**config.mk**
```make
export PLATFORM = asap7
export DESIGN_NAME = multicycle_control
export DESIGN_NICKNAME = d
export VERILOG_FILES = /design/src/rtl/multicycle_control.sv
export SDC_FILE = /design/constraint.sdc
export NUM_CORES = 1
export LEC_CHECK = 0
export BUFFER_PORTS_ARGS = -buffer_cell BUFx2_ASAP7_75t_R
export CAP_MARGIN = 0
export CORE_ASPECT_RATIO = 1.5
export CORE_MARGIN = 1
export CORE_UTILIZATION = 25
export CORNER = TC
export CTS_BUF_LIST = BUFx8_ASAP7_75t_R
export DETAILED_ROUTE_END_ITERATION = 7
export PLACE_DENSITY = 0.49
export SYNTH_ARGS = -nofsm -noshare
export SYNTH_HDL_FRONTEND = slang
export SYNTH_SLANG_ARGS = --single-unit
export TNS_END_PERCENT = 5
```
**constraint.sdc**
```tcl
# times in ps, capacitances in fF
create_clock -name clk -period 280 [get_ports clk]
set_clock_uncertainty 15 [all_clocks]
set_input_delay 56 -clock clk [delete_from_list [all_inputs] [get_ports clk]]
set_output_delay 56 -clock clk [all_outputs]
set_load 2 [all_outputs]
```
**src/rtl/multicycle_control.sv**
```systemverilog
// Multi-cycle MIPS sequencer: shares one ALU and one memory port across FETCH..WRITEBACK steps.
// Define ILLEGAL_TRAP_EN to trap illegal instructions in TRAP (adds illegal_instr); otherwise they run as NOPs.
module multicycle_control #(
    parameter int WAIT_MAX = 15,
    parameter int CNT_W    = 4
) (
    input  logic       clk,
    input  logic       reset,
    input  logic [5:0] op,
    input  logic [5:0] funct,
    input  logic       zero,
    input  logic       mem_ready,
    output logic       mem_req,
    output logic       mem_we,
    output logic       iord,
    output logic       ir_write,
    output logic       pc_write,
    output logic [1:0] pc_src,
    output logic       alu_a_src,
    output logic [1:0] alu_b_src,
    output logic [1:0] alu_op,
    output logic       reg_write,
    output logic [1:0] reg_dst,
    output logic [1:0] wb_src,
    output logic       instr_done,
    output logic       bus_err,
    output logic [3:0] state
`ifdef ILLEGAL_TRAP_EN
    ,
    output logic       illegal_instr
`endif
);

    // FETCH/MEM_RD/MEM_WR wait on mem_ready; ERROR (bus timeout) and TRAP are terminal until reset.
    typedef enum logic [3:0] {
        S_FETCH    = 4'd0,
        S_DECODE   = 4'd1,
        S_EXEC_R   = 4'd2,
        S_WB_R     = 4'd3,
        S_EXEC_I   = 4'd4,
        S_WB_I     = 4'd5,
        S_MEM_ADDR = 4'd6,
        S_MEM_RD   = 4'd7,
        S_MEM_WB   = 4'd8,
        S_MEM_WR   = 4'd9,
        S_BRANCH   = 4'd10,
        S_JUMP     = 4'd11,
        S_JAL      = 4'd12,
        S_JR       = 4'd13,
        S_ERROR    = 4'd14,
        S_TRAP     = 4'd15
    } state_t;

    localparam logic [CNT_W-1:0] CNT_SAT  = '1;
    localparam logic [CNT_W-1:0] CNT_LIM  = CNT_W'(WAIT_MAX);

    state_t           state_q, state_d;
    logic [CNT_W-1:0] cnt_q, cnt_d;
    logic             in_mem;
    logic             timeout;
    logic             r_legal;

    always_ff @(posedge clk or posedge reset) begin
        if (reset) begin
            state_q <= S_FETCH;
            cnt_q   <= '0;
        end else begin
            state_q <= state_d;
            cnt_q   <= cnt_d;
        end
    end

    assign in_mem  = (state_q == S_FETCH) || (state_q == S_MEM_RD) || (state_q == S_MEM_WR);
    assign timeout = (WAIT_MAX != 0) && in_mem && !mem_ready && (cnt_q == CNT_LIM);
    assign r_legal = (funct == 6'h20) || (funct == 6'h22) || (funct == 6'h00) ||
                     (funct == 6'h02) || (funct == 6'h03);

    // Counter is held at zero outside the memory states, so entry always starts from zero.
    always_comb begin
        cnt_d = '0;
        if (in_mem && !mem_ready) begin
            cnt_d = (cnt_q == CNT_SAT) ? cnt_q : cnt_q + 1'b1;
        end
    end

    always_comb begin
        state_d    = state_q;
        mem_req    = 1'b0;
        mem_we     = 1'b0;
        iord       = 1'b0;
        ir_write   = 1'b0;
        pc_write   = 1'b0;
        pc_src     = 2'd0;
        alu_a_src  = 1'b0;
        alu_b_src  = 2'd0;
        alu_op     = 2'd0;
        reg_write  = 1'b0;
        reg_dst    = 2'd0;
        wb_src     = 2'd0;
        instr_done = 1'b0;

        case (state_q)
            S_FETCH: begin
                mem_req   = 1'b1;
                alu_b_src = 2'd1;
                if (timeout) begin
                    state_d = S_ERROR;
                end else if (mem_ready) begin
                    ir_write = 1'b1;
                    pc_write = 1'b1;
                    state_d  = S_DECODE;
                end
            end
            S_DECODE: begin
                alu_b_src = 2'd3;
                if (op == 6'h00 && funct == 6'h08)      state_d = S_JR;
                else if (op == 6'h00 && r_legal)        state_d = S_EXEC_R;
                else if (op[5:3] == 3'b001)             state_d = S_EXEC_I;
                else if (op == 6'h23 || op == 6'h2b)    state_d = S_MEM_ADDR;
                else if (op == 6'h04 || op == 6'h05)    state_d = S_BRANCH;
                else if (op == 6'h02)                   state_d = S_JUMP;
                else if (op == 6'h03)                   state_d = S_JAL;
                else begin
`ifdef ILLEGAL_TRAP_EN
                    state_d = S_TRAP;
`else
                    instr_done = 1'b1;
                    state_d    = S_FETCH;
`endif
                end
            end
            S_EXEC_R: begin
                alu_a_src = 1'b1;
                alu_op    = 2'd2;
                state_d   = S_WB_R;
            end
            S_WB_R: begin
                reg_write  = 1'b1;
                reg_dst    = 2'd1;
                instr_done = 1'b1;
                state_d    = S_FETCH;
            end
            S_EXEC_I: begin
                alu_a_src = 1'b1;
                alu_b_src = 2'd2;
                alu_op    = 2'd3;
                state_d   = S_WB_I;
            end
            S_WB_I: begin
                reg_write  = 1'b1;
                instr_done = 1'b1;
                state_d    = S_FETCH;
            end
            S_MEM_ADDR: begin
                alu_a_src = 1'b1;
                alu_b_src = 2'd2;
                state_d   = (op == 6'h2b) ? S_MEM_WR : S_MEM_RD;
            end
            S_MEM_RD: begin
                mem_req = 1'b1;
                iord    = 1'b1;
                if (timeout)        state_d = S_ERROR;
                else if (mem_ready) state_d = S_MEM_WB;
            end
            S_MEM_WB: begin
                reg_write  = 1'b1;
                wb_src     = 2'd1;
                instr_done = 1'b1;
                state_d    = S_FETCH;
            end
            S_MEM_WR: begin
                mem_req = 1'b1;
                mem_we  = 1'b1;
                iord    = 1'b1;
                if (timeout) begin
                    state_d = S_ERROR;
                end else if (mem_ready) begin
                    instr_done = 1'b1;
                    state_d    = S_FETCH;
                end
            end
            S_BRANCH: begin
                alu_a_src  = 1'b1;
                alu_op     = 2'd1;
                pc_src     = 2'd1;
                pc_write   = ((op == 6'h04) && zero) || ((op == 6'h05) && !zero);
                instr_done = 1'b1;
                state_d    = S_FETCH;
            end
            S_JUMP: begin
                pc_write   = 1'b1;
                pc_src     = 2'd2;
                instr_done = 1'b1;
                state_d    = S_FETCH;
            end
            S_JAL: begin
                pc_write   = 1'b1;
                pc_src     = 2'd2;
                reg_write  = 1'b1;
                reg_dst    = 2'd2;
                wb_src     = 2'd2;
                instr_done = 1'b1;
                state_d    = S_FETCH;
            end
            S_JR: begin
                pc_write   = 1'b1;
                pc_src     = 2'd3;
                instr_done = 1'b1;
                state_d    = S_FETCH;
            end
            S_ERROR: state_d = S_ERROR;
            S_TRAP:  state_d = S_TRAP;
            default: state_d = S_FETCH;
        endcase

        // Nothing architectural may be written while reset is held.
        if (reset) begin
            ir_write   = 1'b0;
            pc_write   = 1'b0;
            reg_write  = 1'b0;
            instr_done = 1'b0;
        end
    end

    assign bus_err = (state_q == S_ERROR);
    assign state   = state_q;
`ifdef ILLEGAL_TRAP_EN
    assign illegal_instr = (state_q == S_TRAP);
`endif

endmodule
```
==> impl_results.md, run 1 <==
- Status: finished with violations
- Failing checks: negative setup slack
- Worst slew margin: 87.2%
- Largest cells by area after synthesis: DFFASRHQNx1 19%, AND2x2 8.3%, AND3x1 6.1%, OA21x2 5.8%, OR3x1 5.6%
- CTS Hold Buffers Added: 0
- Warnings from Yosys: 1
- DRT Wirelength: 430 um
- Slowest CP cell: DFFASRHQNx1
- Final hold vios: 0
- Vias: 1603
- Max-slew violation count: 0
- Row count: 35
- Dpl hpwl: 363 um
- TNS Setup: -352 ps
- Max_cap viols: 0
- Final setup fails: 18
- Leak Pwr: 24.0 nW
- Pre-antenna DRT Iters: 2
- CTS tree: done
- Fillers: 341
- Fin area: 25.1 um^2
- Post-route ant nets: 0
- Root buf cell: BUFx8
- Cell variety after synth: 34
- First-pass GRT wire length: 703 um
- Worst EP arrival: 246 ps
- 1st-iter DRT viols: 18
- CP bufs+invs: 3
- Crit end category: output port
- GRT overflow: 0
- Synth top cells by count: 15 x AND2x2, 11 x AND3x1, 11 x INVx1
- Worst-Margin Slew: 40.9 ps
- Avg WL per Cell: 1.49 um
- Most frequent cell after synthesis: AND2x2
- Fraction of final layout cells sized beyond drive strength 1: 56.6%
- Seq. cell area: 3.03 um^2
- Largest area contributor in the netlist: DFFASRHQNx1
- CP max FO: 6
- WHS: 31.7 ps
- # clock sinks: 8
- Unrepaired setup endpoints after global routing: yes
- Critical Path RT: 209 ps
- Slowest stage delay, CP: 63 ps
- H-tree depth: 1
- Die Ht: 11.7 um
- Cell Area, Placed: 22.9 um^2
- CTS Buf Count: 3
- Area Growth Syn to Fin: 59.5%
- Worst-path clk slew: 10 ps
- Final RePlAce weighted congestion: 0.527
- Die area: 99.4 um^2
- Startpoint types: flip-flop
- Pwr Total: 0.000487 W
- Dpl ws: -31.6 ps
- # nets final: 237
- Vias in the first global route: 1590
- Largest net degree at the start of global routing: 12
- Port bufs: 38
- Initial cell density of the core: 26.0%
- Post-synth ARST share: 100%
- Critical Path, Cell by Cell: BUFx6f -> INVx4 -> AND3x1 -> OA21x2 -> AO21x1 -> AO21x1 -> BUFx3
- Gr usage total: 5.58%
- Vias per cell: 5.55
- Multi-input gate area: 11.3 um^2
- Final cycle utilization of the critical path: 113%
- Core area: 60.7 um^2
- Antenna diodes: 0
- Number of I/O pins: 39
- FF+latch count, synth: 8
- Top_reg_cell synth: DFFASRHQNx1
- Crit Path Category: flip-flop to output port
- Top delay family on crit path: flip-flops
- DR DRC count: 0
- Source-to-sink clock delay at the later pin of the worst-skew pair: 41 ps
- Setup slack after layout: -37.1 ps
- F_max: 3150 MHz
- Cell count after synthesis: 142
- Hold crit path type: input pin to asynchronous set/reset pin
- Mapped cell area: 15.8 um^2
- Peak supply drop: 2.67 mV
- Tmin final: 317 ps
- Die Wd: 8.48 um
- Synth top area share: 19.2%
- Syn_area_per_cell: 0.111 um^2
- Pwr per Cell Area: 19400 mW/mm^2
- Worst path most repeated cell: AO21x1
- Clock Tree Buf Depth: 2
- Sequential fraction of the synthesis area: 19.2%
==> registers in the layout, summed over array words and instances, names as in the netlist <==
| name | cells |
|---|---|
| cnt_q | 4 |
| state | 4 |
==> area by class of cell <==
| class | instances | area share [%] |
|---|---|---|
| multi-input cells | 109 | 45.0 |
| repair buffers | 76 | 28.2 |
| flip-flops and latches | 8 | 12.1 |
| well taps | 70 | 8.12 |
| inverters | 15 | 3.19 |
| clock buffers | 3 | 2.09 |
| tie cells | 8 | 1.39 |
==> cells by family (layout without fill, tap and decap cells) <==
logic type / count (synthesis) / after routing / synth area share [%]
simple gates: 75 / 75 / 45.4
compound gates: 31 / 31 / 21.9
buf+inv: 24 / 94 / 9.99
flops: 8 / 8 / 19.2
xor+xnor: 3 / 3 / 3.15
other cells: 1 / 8 / 0.278
==> layer usage <==
layer	up-vias	global-route usage [%]	routed length (um)
M1	650	-	-
M2	848	10.3	137
M3	75	13.5	251
M4	30	1.39	25
M5	0	1.41	16
M6	0	0	0
M7	-	0	0
==> worst reg2reg max path, stage delays in order (launching register included) <==
cell,delay (ps)
DFFASRHQNx1,59
BUFx6f,24
BUFx6f,22
NOR2x2,13
AO32x2,45
AND2x4,28
OA211x2,42
NOR2x2,10
==> final timing paths <==
path / cells after the start / slack, ps / end / from
hold / removal: 3 / 32 / state[1] / reset
hold reg to reg: 2 / 60 / cnt_q[3] / cnt_q[3]
setup reg to reg: 7 / 6 / state[0] / state[0]
setup / recovery: 7 / -37 / pc_write / state[1]
min in group clk: 4 / 56 / cnt_q[3] / mem_ready
max in group asynchronous: 3 / 202 / cnt_q[2] / reset
==> cells in the final DEF (no fill, tap or decap), types with 2 or more instances in the layout <==
cell         instances
XOR2x2               2
INVx1               10
INVx2                2
INVx4                2
AO21x1               8
BUFx3               36
AND5x1               3
OA21x2               9
OAI21x1              2
BUFx6f              14
TIEHIx1              8
AND3x1              11
BUFx2               26
NOR2x1               6
DFFASRHQNx1          8
AND2x2              13
OR3x1               10
AOI21x1              2
OR2x2                3
NAND3x1              2
BUFx8                3
OR4x2                2
NOR2x2               2
AND2x4               3
AND4x1               4
NAND2x1              8
OR4x1                7
OA211x2              4
==> repair_timing <==
action | 4_1_cts | 5_1_grt
setup buffers | 7 | 0
setup endpoints to repair | 17 | 19
resized for setup | 24 | 9
pin swaps | 3 | 5
gates cloned | 1 | 0
==> stage by stage <==
step	util (%)	cells
6_report	41.4	289
5_1_grt	41.4	289
4_1_cts	41.0	289
3_5_place_dp	37.8	278
3_3_place_gp	37.8	278
2_1_floorplan	-	149
==> power by group <==
part	total (W)	internal, W	leakage [nW]	switching [W]
clock network	0.0000486	0.0000361	0.716	0.0000125
registers	0.0000459	0.0000404	1.23	0.00000547
logic	0.000393	0.000211	22.1	0.000182
No activity file was read; power rests on OpenSTA's default activity.
==> inputs of run 2 (changes only) <==
--- a/config.mk
+++ b/config.mk
@@ -9,11 +9,11 @@
 export CAP_MARGIN = 0
 export CORE_ASPECT_RATIO = 1.5
 export CORE_MARGIN = 1
-export CORE_UTILIZATION = 25
+export CORE_UTILIZATION = 48
 export CORNER = TC
 export CTS_BUF_LIST = BUFx8_ASAP7_75t_R
 export DETAILED_ROUTE_END_ITERATION = 7
-export PLACE_DENSITY = 0.49
+export PLACE_DENSITY = 0.8
 export SYNTH_ARGS = -nofsm -noshare
 export SYNTH_HDL_FRONTEND = slang
 export SYNTH_SLANG_ARGS = --single-unit
==> run 2 against run 1 <==
  * The flow still finishes with violations (negative setup slack)
  * Final cell count is 7.3% lower
  * Setup slack worse by 6.8 ps
  * First-iteration DRC count grew to 3.7 times the previous value
  * Sequential power is 5.7% higher
  * Non-clock buffer count is 1 lower
  * Register-to-register slack worse by 15 ps
  * Cell area is 4.8% lower
  * Critical path type unchanged
  * Largest cell class unchanged
==> impl_results.md, run 2 (synthesis gave the netlist of run 1 again) <==
- Critical Path RT: 209 ps
- Area Growth Syn to Fin: 51.9%
- Worst slew margin: 82.6%
- Row count: 25
- CTS Buf Count: 3
- Die Wd: 6.68 um
- Non-filler instance count after layout: 268
- Max_cap viols: 0
- First element of the critical path: state[3]
- Antenna diodes: 0
- Worst path most repeated cell: AO21x1
- Die Ht: 9.02 um
- CTS Hold Buffers Added: 0
- Setup slack after layout: -43.9 ps
- Crit Path Category: flip-flop to output port
- CP max FO: 17
- Vias: 1710
- GRT overflow: 0
- Worst-Margin Slew: 55.7 ps
- Cell Area, Placed: 22.1 um^2
- DRT Wirelength: 445 um
- Final setup fails: 19
- Failing checks: negative setup slack
- Slowest CP cell: DFFASRHQNx1
- Final Core Density: 76.4%
- CTS tree: done
- Worst-path clk slew: 10 ps
- M4 Resource Use GR: 3.39%
- Leak Pwr: 22.7 nW
- GRT Max-Usage Layer: M3
- Vias in the first global route: 1623
- Number of I/O pins: 39
- Commonest cells after routing, fill and taps aside: 35 x BUFx3, 31 x BUFx2, 14 x AND2x2
- Dpl hpwl: 351 um
- Vias per cell: 6.38
- Final hold vios: 0
- Die area: 60.2 um^2
- Worst r2r src: state[0]
- Initial cell density of the core: 50.3%
- Unrepaired setup endpoints after global routing: yes
- DR DRC count: 0
- Post-route ant nets: 0
- Max-slew violation count: 0
- Peak supply drop: 6.91 mV
- # clock sinks: 8
- Avg WL per Cell: 1.66 um
- Slowest stage delay, CP: 60 ps
- Final RePlAce weighted congestion: 0.555
- Leading cell type in the layout, fill and taps excluded: BUFx3
- # nets final: 236
- Crit end category: output port
- H-tree depth: 1
- Fin area: 23.9 um^2
- Largest net degree at the start of global routing: 18
- 1st-iter DRT viols: 66
- F_max: 3090 MHz
- Critical Path, Cell by Cell: BUFx6f -> NOR2x1 -> AND4x1 -> AO21x1 -> AO21x1 -> BUFx3
- First-pass GRT wire length: 710 um
- Final cycle utilization of the critical path: 116%
- Fraction of final layout cells sized beyond drive strength 1: 56.0%
- Gr usage total: 9.29%
- Worst EP arrival: 253 ps
- Port bufs: 38
- Pre-antenna DRT Iters: 3
- Root buf cell: BUFx8
- Grt M2 use: 16.2%
- Core area: 31.3 um^2
- Startpoint types: flip-flop
- Status: finished with violations
- GR Layer Usage M3: 21.4%
- Source-to-sink clock delay at the later pin of the worst-skew pair: 42 ps
- Placed cell count: 257
- Pwr per Cell Area: 19600 mW/mm^2
- TNS Setup: -475 ps
- Hold crit path type: input pin to asynchronous set/reset pin
- Tmin final: 324 ps
- Clock Tree Buf Depth: 2
[run 2: timing repair]
item,4_1_cts,5_1_grt
pin swaps,6,5
gates resized for setup,12,10
gates cloned,1,0
setup endpoints to repair,18,21
setup buffers,6,1
hold endpoints to repair,0,0
[run 2: power breakdown]
part           switching (W)  leakage (nW)  internal [W]
sequential        0.00000810          1.23     0.0000404
combinational       0.000177          20.7      0.000195
clock              0.0000126         0.716     0.0000361
[run 2: critical path: cells and delay by family, from the launching register on]
kind / cells / cell delay (ps)
DFF: 1 / 60
buffers and inverters: 2 / 49
AOI/OAI and AO/OA: 2 / 40
and+or+nand+nor: 2 / 57
[run 2: layer usage]
metal | vias up | wire (um) | share of wire, %
M7 | - | 0 | 0
M6 | 0 | 0 | 0
M5 | 0 | 27 | 6.1
M4 | 29 | 49 | 11
M3 | 145 | 243 | 55
M2 | 888 | 125 | 28
M1 | 648 | - | -
[run 2: worst paths after layout]
check	slack [ps]	end	cells past startpoint
setup reg to reg	-8	state[0]	6
hold / removal	42	state[0]	3
hold reg to reg	62	cnt_q[3]	2
min in group clk	57	cnt_q[3]	4
setup / recovery	-44	pc_write	6
max in group asynchronous	190	cnt_q[2]	3
[run 2: layout make-up]
cell class	count	area, um^2
sequential	8	3.03
tap	50	1.46
tie	8	0.350
multi-input combinational	109	11.2
fill	152	7.41
inverter	15	0.787
timing repair buffer	75	6.60
clock buffer	3	0.525
[run 2: through the flow]
stage | total power (W) | setup WS, ps | hold WS (ps)
finish | 0.000469 | -43.9 | 42.4
global route | 0.000485 | -48.9 | 40.9
CTS | 0.000450 | -42.4 | 38.9
detailed placement | 0.000373 | -27.0 | 61.2
global placement | 0.000369 | -23.7 | 59.0
floorplan | 0.000292 | 0.814 | 41.7
